### src/rtl/ring_counter_param_pkg.sv
// Shared encodings for the ring/Johnson counter and its legality checker.
package ring_counter_param_pkg;

  // Counting mode select
  localparam logic MODE_RING    = 1'b0;
  localparam logic MODE_JOHNSON = 1'b1;

  // Shift direction select
  localparam logic DIR_UP       = 1'b0;  // toward MSB
  localparam logic DIR_DOWN     = 1'b1;  // toward LSB

endpackage

### src/rtl/ring_counter_param_checker.sv
// Combinational legality check of a counter code for the selected mode.
module ring_code_checker
  import ring_counter_param_pkg::*;
#(
  parameter int WIDTH = 4
) (
  input  logic [WIDTH-1:0] code,
  input  logic             mode,
  output logic             legal
);

  localparam logic [WIDTH-1:0] ONE = WIDTH'(1);

  logic             ring_ok;
  logic             therm_ok;
  logic [WIDTH-1:0] norm;

  // Ring: exactly one bit set. Johnson: thermometer or its complement;
  // complements have bit0 clear, so inverting them yields a thermometer.
  always_comb begin
    ring_ok  = (code != '0) && ((code & (code - ONE)) == '0);
    norm     = code[0] ? code : ~code;
    therm_ok = ((norm & (norm + ONE)) == '0);
    legal    = (mode == MODE_JOHNSON) ? therm_ok : ring_ok;
  end

endmodule

### src/rtl/ring_counter_param.sv
// Parameterised ring / Johnson counter with phase tracking and repair.
module ring_counter_param
  import ring_counter_param_pkg::*;
#(
  parameter int               WIDTH        = 4,
  parameter logic [WIDTH-1:0] RESET_VALUE  = WIDTH'(1),
  parameter bit               SELF_CORRECT = 1'b1,
  localparam int              PW           = $clog2(2*WIDTH)
) (
  input  logic             clk,
  input  logic             rst,
  input  logic             en,
  input  logic             mode,
  input  logic             dir,
  input  logic             load,
  input  logic [WIDTH-1:0] preset,
  output logic [WIDTH-1:0] out,
  output logic [PW-1:0]    phase,
  output logic             wrap,
  output logic             illegal
);

  localparam logic [WIDTH-1:0] ONE       = WIDTH'(1);
  localparam logic [PW-1:0]    PH_ONE    = PW'(1);
  localparam logic [PW-1:0]    RING_LAST = PW'(WIDTH - 1);
  localparam logic [PW-1:0]    JOHN_LAST = PW'(2*WIDTH - 1);

  logic [WIDTH-1:0] out_q, out_d;
  logic [PW-1:0]    phase_q, phase_d;
  logic             wrap_q, wrap_d;
  logic             mode_q;

  logic             legal;
  logic             mode_chg;
  logic             shift_in;
  logic [WIDTH-1:0] stepped;
  logic [PW-1:0]    last;

  ring_code_checker #(.WIDTH(WIDTH)) u_chk (
    .code  (out_q),
    .mode  (mode),
    .legal (legal)
  );

  assign illegal = ~legal;
  assign out     = out_q;
  assign phase   = phase_q;
  assign wrap    = wrap_q;

  // Shifted code and period bookkeeping for the currently selected mode
  always_comb begin
    mode_chg = (mode != mode_q);
    last     = (mode == MODE_JOHNSON) ? JOHN_LAST : RING_LAST;
    shift_in = (dir == DIR_UP) ? out_q[WIDTH-1] : out_q[0];
    if (mode == MODE_JOHNSON) shift_in = ~shift_in;
    stepped  = (dir == DIR_UP) ? {out_q[WIDTH-2:0], shift_in}
                               : {shift_in, out_q[WIDTH-1:1]};
  end

  // Next state: load beats step beats hold; a mode switch restarts phase
  always_comb begin
    out_d   = out_q;
    phase_d = phase_q;
    wrap_d  = 1'b0;
    if (mode_chg) phase_d = '0;
    if (load) begin
      out_d   = preset;
      phase_d = '0;
    end else if (en) begin
      if (illegal && SELF_CORRECT) begin
        out_d   = (mode == MODE_JOHNSON) ? '0 : ONE;
        phase_d = '0;
      end else begin
        out_d = stepped;
        if (!mode_chg) begin
          if (dir == DIR_UP) begin
            wrap_d  = (phase_q == last);
            phase_d = (phase_q == last) ? '0 : phase_q + PH_ONE;
          end else begin
            wrap_d  = (phase_q == '0);
            phase_d = (phase_q == '0) ? last : phase_q - PH_ONE;
          end
        end
      end
    end
  end

  // State register with synchronous active-low reset
  always_ff @(posedge clk) begin
    if (!rst) begin
      out_q   <= RESET_VALUE;
      phase_q <= '0;
      wrap_q  <= 1'b0;
      mode_q  <= MODE_RING;
    end else begin
      out_q   <= out_d;
      phase_q <= phase_d;
      wrap_q  <= wrap_d;
      mode_q  <= mode;
    end
  end

endmodule

### config.mk
export PLATFORM = asap7
export DESIGN_NAME = ring_counter_param
export DESIGN_NICKNAME = d
export VERILOG_FILES = /design/src/rtl/ring_counter_param_pkg.sv /design/src/rtl/ring_counter_param_checker.sv /design/src/rtl/ring_counter_param.sv
export SDC_FILE = /design/constraint.sdc
export NUM_CORES = 1
export LEC_CHECK = 0
export ABC_AREA = 0
export BUFFER_PORTS_ARGS = -buffer_cell BUFx2_ASAP7_75t_R
export CORE_ASPECT_RATIO = 0.9
export CORE_UTILIZATION = 50
export CORNER = BC
export CTS_BUF_LIST = BUFx2_ASAP7_75t_R
export DETAILED_ROUTE_END_ITERATION = 12
export PLACE_DENSITY_LB_ADDON = 0.15
export SYNTH_ARGS = -nofsm -noshare
export SYNTH_HDL_FRONTEND = slang
export SYNTH_SLANG_ARGS = --single-unit
### constraint.sdc
# times in ps, capacitances in fF
create_clock -name clk -period 170 [get_ports clk]
set_clock_uncertainty 15 [all_clocks]
set_input_delay 25.5 -clock clk [delete_from_list [all_inputs] [get_ports clk]]
set_output_delay 25.5 -clock clk [all_outputs]
set_load 2 [all_outputs]
; ---- Word level (Yosys, flattened, before mapping)
; Index checks and enable logic that the tools add are counted.
[op_classes]
addsub = 4
n_mul = 0
n_div = 0
magnitude_cmp = 0
eq_ne = 2
shifts = 0
muxes = 18
bitwise_logic = 7
n_reduce_logical = 8
[op_table]
columns = operator, count
row1 = 2-to-1 mux 3 bit, 8
row2 = 2-to-1 mux 4 bit, 5
row3 = bitwise AND 4 bit, 2
row4 = zero test 4 bit, 2
row5 = 2-to-1 mux 1 bit, 5
row6 = OR reduction 5 bit, 1
row7 = "adder 4 x 1 -> 4 bit, second input constant", 1
row8 = inverter 1 bit, 4
row9 = inverter 4 bit, 1
row10 = nonzero test 4 bit, 1
row11 = "subtractor 4 x 1 -> 4 bit, second input constant", 1
row12 = "adder 3 x 1 -> 3 bit, second input constant", 1
row13 = equality test 3 bit, 1
row14 = zero test 3 bit, 1
row15 = "subtractor 3 x 1 -> 3 bit, second input constant", 1
row16 = nonzero test 2 bit, 1
row17 = OR reduction 2 bit, 1
row18 = logical AND 1 bit, 1
row19 = inequality test 1 bit, 1
[totals]
ff_bits = 9
latch_bits = 0
ram_bits = 0
romBits = 0
input_bits = 10
out_inout_bits = 9
wordCells = 43
memories = 0

; ---- Longest topological paths before layout
; Gate-level depths: netlist (run 1).
[depth]
depth_word = 9
ltp_mapped = 6
depth_no_buf = 5

; ---- Cells and area by module
; From an unflattened synthesis (run 1), not the netlist that was laid out.
[unflattened]
hier_cells = 85
area_unflattened_um2 = 10.104
[by_module_without_submodules]
columns = module, instances, cells_each, area_per_inst_um2
row1 = ring_counter_param, 1, 72, 8.806
row2 = ring_code_checker, 1, 13, 1.298

; ---- Worst setup path before layout (run 1)
; No wires, ideal clock.
[synth_path]
path_type = register to register
startpoint = register out_q[2] (netlist: out[2])
endpoint = register wrap_q (netlist: wrap)
setup_ps = 15.4
arrival_ps = 159.2
path_slack_ps = -19.6
path_stages_with_launch = 7
n_path_buf = 1
cell_sequence = DFFHQNx1 -> BUFx4f -> XNOR2x1 -> OR3x1 -> OA211x2 -> AOI21x1 -> AND4x1
[synth_via]
elab_chain_cells = 8
word_cells_on_any_way = 13
[synth_lines]
columns = element, line
row1 = start: declaration, ring_counter_param.sv:28  ; logic [WIDTH-1:0] out_q, out_d;
row2 = start signal: assignment, ring_counter_param.sv:96  ; out_q <= out_d;
row3 = inverter 4 bit, ring_counter_param_checker.sv:22  ; norm = code[0] ? code : ~code;
row4 = 2-to-1 mux 4 bit, ring_counter_param_checker.sv:22
row5 = adder 4 x 1 -> 4 bit, ring_counter_param_checker.sv:23  ; therm_ok = ((norm & (norm + ONE)) == '0);
row6 = bitwise AND 4 bit, ring_counter_param_checker.sv:23
row7 = zero test 4 bit, ring_counter_param_checker.sv:23
row8 = 2-to-1 mux 1 bit *, ring_counter_param_checker.sv:24  ; legal = (mode == MODE_JOHNSON) ? therm_ok : ring_ok;
row9 = inverter 1 bit (no line) *, -
row10 = OR reduction 5 bit (no line) *, -
row11 = end signal: assignment, ring_counter_param.sv:98  ; wrap_q <= wrap_d;
row12 = end: declaration, ring_counter_param.sv:30  ; logic wrap_q, wrap_d;
; Mark *: on every way between the ends. The rest lies on a longest branch, timed or not.
; A chain may end at the register's enable or synchronous reset.

; ---- Worst setup path in the final report (run 1)
[layout_path]
startpoint = register out_q[1] (netlist: out[1])
endpoint = output illegal
[layout_via]
elab_chain_cells = 7
word_cells_on_any_way = 12
[layout_lines]
columns = element, line
row1 = inverter 4 bit, ring_counter_param_checker.sv:22
row2 = 2-to-1 mux 4 bit, ring_counter_param_checker.sv:22
row3 = adder 4 x 1 -> 4 bit, ring_counter_param_checker.sv:23
row4 = bitwise AND 4 bit, ring_counter_param_checker.sv:23
row5 = zero test 4 bit, ring_counter_param_checker.sv:23
row6 = 2-to-1 mux 1 bit *, ring_counter_param_checker.sv:24
row7 = inverter 1 bit (no line) *, -
row8 = end: declaration, ring_counter_param.sv:20  ; output logic illegal
; Marked as above.

==> out/summary.md, run 1 <==
## Floorplanning
* initial cell density of the core: 0.5461
* DIE AREA: 43.73 µm²
* number of placement rows: 15
* width of the die: 6.860 µm
* core region area: 19.46 µm²
* Vert. Die Dim: 6.374 µm
* number of top-level pins: 19

## STA
* post-route worst hold slack: 3.795 ps
* number of endpoints failing setup at the final stage: 9
* final sum of negative setup slack: -215.2 ps
* achievable frequency: 4.565 GHz
* Period Utilization, post-route: 1.289
* final worst slack: -49.06 ps
* Worst Max-Slew Pin Slew: 32.89 ps
* Final Hold Viols: 0
* max-slew violation count: 0
* Final Critical Period: 219.1 ps
* headroom to the max-slew limit: 0.8972
* RSZ-0062 raised after global routing: true

## Synthesis
* Post-Syn Nets: 103
* Synth Area per Inst: 0.1143 µm²
* Synth Instances: 93
* fraction of the yosys area taken by sequential cells: 0.2469
* Synth Cell Area: 10.63 µm²
* Synth Register Bits: 9
* Synth cell types: 24
* count of yosys warnings during synthesis: 1

## Global routing
* fraction of M3 tracks used by global routing: 0.1253
* global-route wire length before repair: 377 µm
* global-route congestion overflow total: 0
* pin count of the biggest net entering global routing: 11
* Global Route Usage Sum: 0.06801
* M2 Use GR: 0.1564
* global-route layer with the greatest usage: M2
* vias in the first global route: 865
* global routing usage on M4: 0.03429

## Route
* post-route DRC violation count: 0
* WL per Instance: 1.474 µm
* M3 Routed Length: 107 µm
* M4 routed wirelength: 26 µm
* per-cell via count in the routed design: 6.417
* total routed wirelength: 230 µm
* detailed router's first-iteration violation count: 35
* post-detailed-route count of antenna-violating nets: 0
* Detailed Routing Iterations Pass 1: 2
* M2 Routed Length: 90 µm
* detailed-route via count: 1001

## Power
* relative contribution of combinational cells to total power: 0.421
* fraction of power consumed by sequential logic: 0.346
* portion of total power attributed to the clock network: 0.233
* design internal power: 0.1775 mW
* Leakage: 9.392 nW
* net switching power of the design: 0.08077 mW
* VDD IR max: 7.737 mV
* Sw Ratio: 0.3127
* Pwr per Cell Area: 17990 nW/µm²

## Critical path
* number of cells on the worst reg-to-reg path: 7
* startpoint types: flip-flop
* delay of the slowest critical-path stage: 50 ps
* count of buffering cells on the critical path with inverters included: 2
* endpoint of the lowest-slack register-to-register path: phase[1]
* critical path class: reg -> out
* Top delay family on crit path: flip-flops
* startpoint of the worst register-to-register path: out[1]
* largest fanout on the critical path: 4
* data required time of the worst path: 130 ps
* launching element of the worst setup path: out[1]
* arrival time at the worst endpoint: 179 ps
* setup slack of the worst register-to-register path: -27 ps
* cell with the biggest individual delay on the critical path: DFFHQNx2_ASAP7_75t_R
* sequence of cells on the critical path: XNOR2x1, OR3x1, OA211x2, AOI21x1, INVx1, BUFx3
* worst setup path end: illegal
* CP Depth: 6
* critical path capture point type: output port

## Clocking
* clock tree sinks: 9
* number of H-tree branching levels: 1
* root buffer cell: BUFx2_ASAP7_75t_R
* source-to-sink clock delay at the later pin of the worst-skew pair: 29 ps
* TritonCTS buffer count: 3
* clock transition at the registers of the reported paths: 13 ps
* CTS tree: built
* maximum number of buffers from clock root to sink: 2

## Hold path
* classification of the worst-slack hold path: in -> reg

## Layout
* n_diodes: 0
* commonest non-fill, non-tap cells in the layout: 20 x BUFx2_ASAP7_75t_R, 17 x BUFx3_ASAP7_75t_R, 9 x INVx1_ASAP7_75t_R
* Core Util, Final: 0.7378
* most common library cell in the layout ignoring fill and taps: BUFx2_ASAP7_75t_R
* fill count: 115
* Nets: 137
* share of final-layout standard cells stronger than drive strength 1: 0.4921
* area delta synth->final: 35.11%

## Status
* result of the run: complete, but fails checks
* failing checks: setup timing

## Flow run
* number of maximum-capacitance constraint violations: 0

## Placed design
* count of input and output buffers: 18
* Placer Congestion: 0.4877
* post-DP HPWL: 184.4 µm

-- worst min-delay path by stage --
stage | start | to | slack [ps] | depth (start not counted)
after floorplan | preset[0] | out[0] | 19 | 1
after detailed placement | preset[0] | out[0] | 32 | 2
final | rst | mode_q | 4 | 2
after CTS | rst | mode_q | 3 | 2
after global routing | rst | mode_q | 2 | 2
after global placement | preset[0] | out[0] | 31 | 2
-- final cells by class --
class / instances / area [µm²] / share of cell area
timing repair buffer: 37 / 3.237 / 0.2254
tap: 30 / 0.8748 / 0.06091
inverter: 13 / 0.6269 / 0.04365
clock buffer: 4 / 0.2916 / 0.02030
multi-input combinational: 63 / 6.692 / 0.4660
sequential: 9 / 2.639 / 0.1838
-- state kept, by name, indices dropped and copies added (netlist names) --
register	count
out	4
mode_q	1
phase	3
wrap	1
-- worst register-to-register path, stage delays in order, from the launching register on --
cell                  delay [ps]
DFFHQNx2_ASAP7_75t_R          50
XNOR2x1_ASAP7_75t_R           20
OR3x1_ASAP7_75t_R             21
OA211x2_ASAP7_75t_R           26
AOI21x1_ASAP7_75t_R           12
BUFx3_ASAP7_75t_R             18
BUFx6f_ASAP7_75t_R            13
AO32x1_ASAP7_75t_R            17
-- cells in the mapped netlist --
master                number  area, µm²
INVx2_ASAP7_75t_R          2     0.1166
XOR2x2_ASAP7_75t_R         1     0.1604
OA211x2_ASAP7_75t_R        6     0.6998
XNOR2x1_ASAP7_75t_R        1     0.1750
AO21x1_ASAP7_75t_R         7     0.6124
AOI211x1_ASAP7_75t_R       1     0.1750
INVx1_ASAP7_75t_R         11     0.4811
OAI22x1_ASAP7_75t_R        1     0.1458
AO32x1_ASAP7_75t_R         4     0.4666
BUFx4f_ASAP7_75t_R         2     0.2333
AND4x1_ASAP7_75t_R         1     0.1021
NOR2x1_ASAP7_75t_R         6     0.5249
AO221x1_ASAP7_75t_R        2     0.2916
XNOR2x2_ASAP7_75t_R        3     0.4811
BUFx2_ASAP7_75t_R          3     0.2187
AND2x2_ASAP7_75t_R         4     0.3499
AOI21x1_ASAP7_75t_R        1     0.1166
AO22x1_ASAP7_75t_R         4     0.5249
NAND2x1_ASAP7_75t_R        6     0.5249
OA21x2_ASAP7_75t_R         2     0.2041
OR3x1_ASAP7_75t_R          6     0.5249
BUFx3_ASAP7_75t_R          3     0.2624
DFFHQNx1_ASAP7_75t_R       9      2.624
AND3x1_ASAP7_75t_R         7     0.6124
-- kinds of logic after synthesis --
logic type	Yosys count	share of synthesized area
AO/OA/AOI/OAI	28	0.3045
XOR/XNOR	5	0.07682
buffers and inverters	21	0.1235
flip-flops	9	0.2469
AND/OR/NAND/NOR	30	0.2483
-- power groups by stage --
stage / Combinational, mW / Clock [mW] / Sequential, mW
2_1_floorplan: 0.0740 / 0 / 0.0893
4_1_cts: 0.106 / 0.0618 / 0.0892
5_1_grt: 0.113 / 0.0645 / 0.0896
3_3_place_gp: 0.0970 / 0 / 0.0916
6_report: 0.109 / 0.0602 / 0.0894
3_5_place_dp: 0.0977 / 0 / 0.0916
-- metal layers --
layer	share of wire	vias to the layer above
M1	-	389
M2	0.39	515
M3	0.47	83
M4	0.11	14
M5	0.026	0
M6	0	0
M7	0	-
-- metrics by stage --
step	total power, mW	std cells	worst slack, ps	area (µm²)
final	0.2583	156	-49.06	14.36
after global routing	0.2668	156	-55.41	14.36
after CTS	0.2572	155	-50.74	14.19
after detailed placement	0.1892	148	-27.41	13.49
after global placement	0.1885	148	-25.54	13.49
after floorplan	0.1633	93	-17.62	10.70
-- timing repair --
| action | 4_1_cts | 5_1_grt |
|---|---|---|
| pin swaps | 2 | 0 |
| hold endpoints to repair | 1 | 0 |
| hold buffers | 1 | 0 |
| resized for setup | 6 | 4 |
| setup buffers | 2 | 2 |
| setup endpoints to repair | 10 | 11 |
No activity file was read; power rests on OpenSTA's default activity.
==> run 2: changes to the inputs <==
--- a/config.mk
+++ b/config.mk
@@ -7,7 +7,6 @@
 export LEC_CHECK = 0
 export ABC_AREA = 0
 export BUFFER_PORTS_ARGS = -buffer_cell BUFx2_ASAP7_75t_R
-export CORE_ASPECT_RATIO = 0.9
 export CORE_UTILIZATION = 50
 export CORNER = BC
 export CTS_BUF_LIST = BUFx2_ASAP7_75t_R
==> run 2 against run 1 <==
Effect of this change: the flow still finishes with violations (setup timing); global-route usage fell by 0.058 points; flip-flop and latch count is the same; power up 2.6%; critical endpoint unchanged; largest power group unchanged; highest routed layer unchanged.
==> out/summary.md, run 2 (synthesis gave the netlist of run 1 again) <==
## Status
* result of the run: complete, but fails checks
* failing checks: setup timing

## STA
* final worst slack: -50.89 ps, -1.835 ps
* headroom to the max-slew limit: 0.8880, -0.009275
* Worst Max-Slew Pin Slew: 35.85 ps, +2.968 ps
* Period Utilization, post-route: 1.299, +0.01079
* max-slew violation count: 0, unchanged
* number of endpoints failing setup at the final stage: 10, +1
* final sum of negative setup slack: -257.6 ps, -42.43 ps
* Final Critical Period: 220.9 ps, +1.835 ps
* achievable frequency: 4.527 GHz, -0.83%
* Final Hold Viols: 0, unchanged
* RSZ-0062 raised after global routing: true

## Hold path
* classification of the worst-slack hold path: in -> reg
* startpoint of the most critical hold path: rst
* number of instances on the worst hold path: 2, unchanged
* Worst Hold Path EP: mode_q

## Layout
* commonest non-fill, non-tap cells in the layout: 21 x BUFx2_ASAP7_75t_R, 20 x BUFx3_ASAP7_75t_R, 10 x INVx1_ASAP7_75t_R
* n_diodes: 0, unchanged
* area delta synth->final: 38.68%
* max reg flops: 4, unchanged
* share of final-layout standard cells stronger than drive strength 1: 0.4923, about the same
* most common library cell in the layout ignoring fill and taps: BUFx2_ASAP7_75t_R
* Nets: 141, +2.9%

## Route
* total routed wirelength: 228 µm, -0.87%
* Detailed Routing Iterations Pass 1: 3, +1
* per-cell via count in the routed design: 5.932, -7.6%
* post-route DRC violation count: 0, unchanged
* detailed-route via count: 961, -4.0%
* WL per Instance: 1.407 µm, -4.5%
* detailed router's first-iteration violation count: 8, -77%
* post-detailed-route count of antenna-violating nets: 0, unchanged

## Critical path
* data required time of the worst path: 130 ps, about the same
* critical path capture point type: output port
* setup slack of the worst register-to-register path: -31 ps, -4 ps
* arrival time at the worst endpoint: 180 ps, +2 ps
* largest fanout on the critical path: 4, unchanged
* number of cells on the worst reg-to-reg path: 7, unchanged
* critical path class: reg -> out
* endpoint of the lowest-slack register-to-register path: phase[1]
* startpoint types: flip-flop
* startpoint of the worst register-to-register path: out[2]

## Floorplanning
* core region area: 19.60 µm², +0.67%
* width of the die: 6.610 µm, -3.6%
* DIE AREA: 43.69 µm², about the same
* number of top-level pins: 19, unchanged
* Vert. Die Dim: 6.610 µm, +3.7%
* initial cell density of the core: 0.5424, -0.003678
* number of placement rows: 16, +1

## Placed design
* post-DP HPWL: 172.3 µm, -6.6%
* minimum setup slack after placement: -29.82 ps, -2.409 ps
* count of input and output buffers: 18, unchanged
* Placer Congestion: 0.4790, -1.8%

## Clocking
* number of H-tree branching levels: 1, unchanged
* maximum number of buffers from clock root to sink: 2, unchanged
* clock transition at the registers of the reported paths: 13 ps, about the same
* CTS tree: built
* root buffer cell: BUFx2_ASAP7_75t_R
* source-to-sink clock delay at the later pin of the worst-skew pair: 28 ps, about the same
* clock tree sinks: 9, unchanged
* TritonCTS buffer count: 3, unchanged

## Global routing
* pin count of the biggest net entering global routing: 11, unchanged
* global-route wire length before repair: 381 µm, +1.1%
* vias in the first global route: 888, +2.7%
* Global Route Usage Sum: 0.06743, -0.0005761
* global-route congestion overflow total: 0, unchanged

## Flow run
* number of maximum-capacitance constraint violations: 0, unchanged

## Power
* Leakage: 9.549 nW, +1.7%
* VDD IR max: 5.939 mV, -23%
* Pwr per Cell Area: 17990 nW/µm², about the same

[run 2: cell count changes in the layout (fill, tap and decap cells not counted)]
cell	previous run	this run
DFFHQNx1_ASAP7_75t_R	8	9
BUFx2_ASAP7_75t_R	20	21
DFFHQNx2_ASAP7_75t_R	1	0
BUFx3_ASAP7_75t_R	17	20
INVx2_ASAP7_75t_R	4	2
INVx3_ASAP7_75t_R	0	1
INVx1_ASAP7_75t_R	9	10
[run 2: repair_timing]
action	4_1_cts	5_1_grt
pin swaps	11	1
resized for setup	6	0
gates cloned	0	0
setup buffers	2	3
hold endpoints to repair	1	0
hold buffers	1	0
setup endpoints to repair	10	11
[run 2: power by group]
group	switching, mW	internal, mW
clock	0.0288	0.0311
sequential	0.00418	0.0849
combinational	0.0492	0.0670
total	0.0821	0.183
[run 2: how the worst max path moves through the flow]
stage,start,end,slack [ps],cells after the start
floorplan,out[2],wrap,-18,6
global placement,out[2],phase[1],-28,6
detailed placement,out[2],phase[1],-30,6
CTS,out[2],illegal,-49,6
global route,out[2],illegal,-54,6
finish,out[2],illegal,-51,6
[run 2: per-stage QoR]
stage | total power, mW | utilization | area (µm²) | instances | hold slack [ps]
6_report | 0.2651 | 0.7522 | 14.74 | 162 | 4.970
5_1_grt | 0.2727 | 0.7522 | 14.74 | 162 | 4.516
4_1_cts | 0.2630 | 0.7433 | 14.57 | 160 | 3.838
3_5_place_dp | 0.1916 | 0.7016 | 13.75 | 153 | 30.38
3_3_place_gp | 0.1913 | 0.7016 | 13.75 | 153 | 30.20
2_1_floorplan | 0.1633 | - | 10.70 | 93 | 18.63
[run 2: per-layer routing]
metal | vias up | wire [µm] | GRT usage
M7 | - | 0 | 0
M6 | 0 | 0 | 0
M5 | 0 | 10 | 0.02309
M4 | 14 | 23 | 0.02549
M3 | 50 | 108 | 0.1295
M2 | 500 | 85 | 0.1510
M1 | 397 | - | -
[run 2: critical path, cell delays in order (launching register included)]
cell	delay (ps)
DFFHQNx1_ASAP7_75t_R	49
XNOR2x1_ASAP7_75t_R	22
OR3x1_ASAP7_75t_R	21
OA211x2_ASAP7_75t_R	26
AOI21x1_ASAP7_75t_R	13
INVx1_ASAP7_75t_R	7
BUFx3_ASAP7_75t_R	14
[run 2: final cells by class]
cell class / count / area [µm²]
well taps: 32 / 0.9331
multi-input cells: 63 / 6.692
repair buffers: 41 / 3.572
flip-flops and latches: 9 / 2.624
inverters: 13 / 0.6269
fillers: 104 / 4.855
clock buffers: 4 / 0.2916
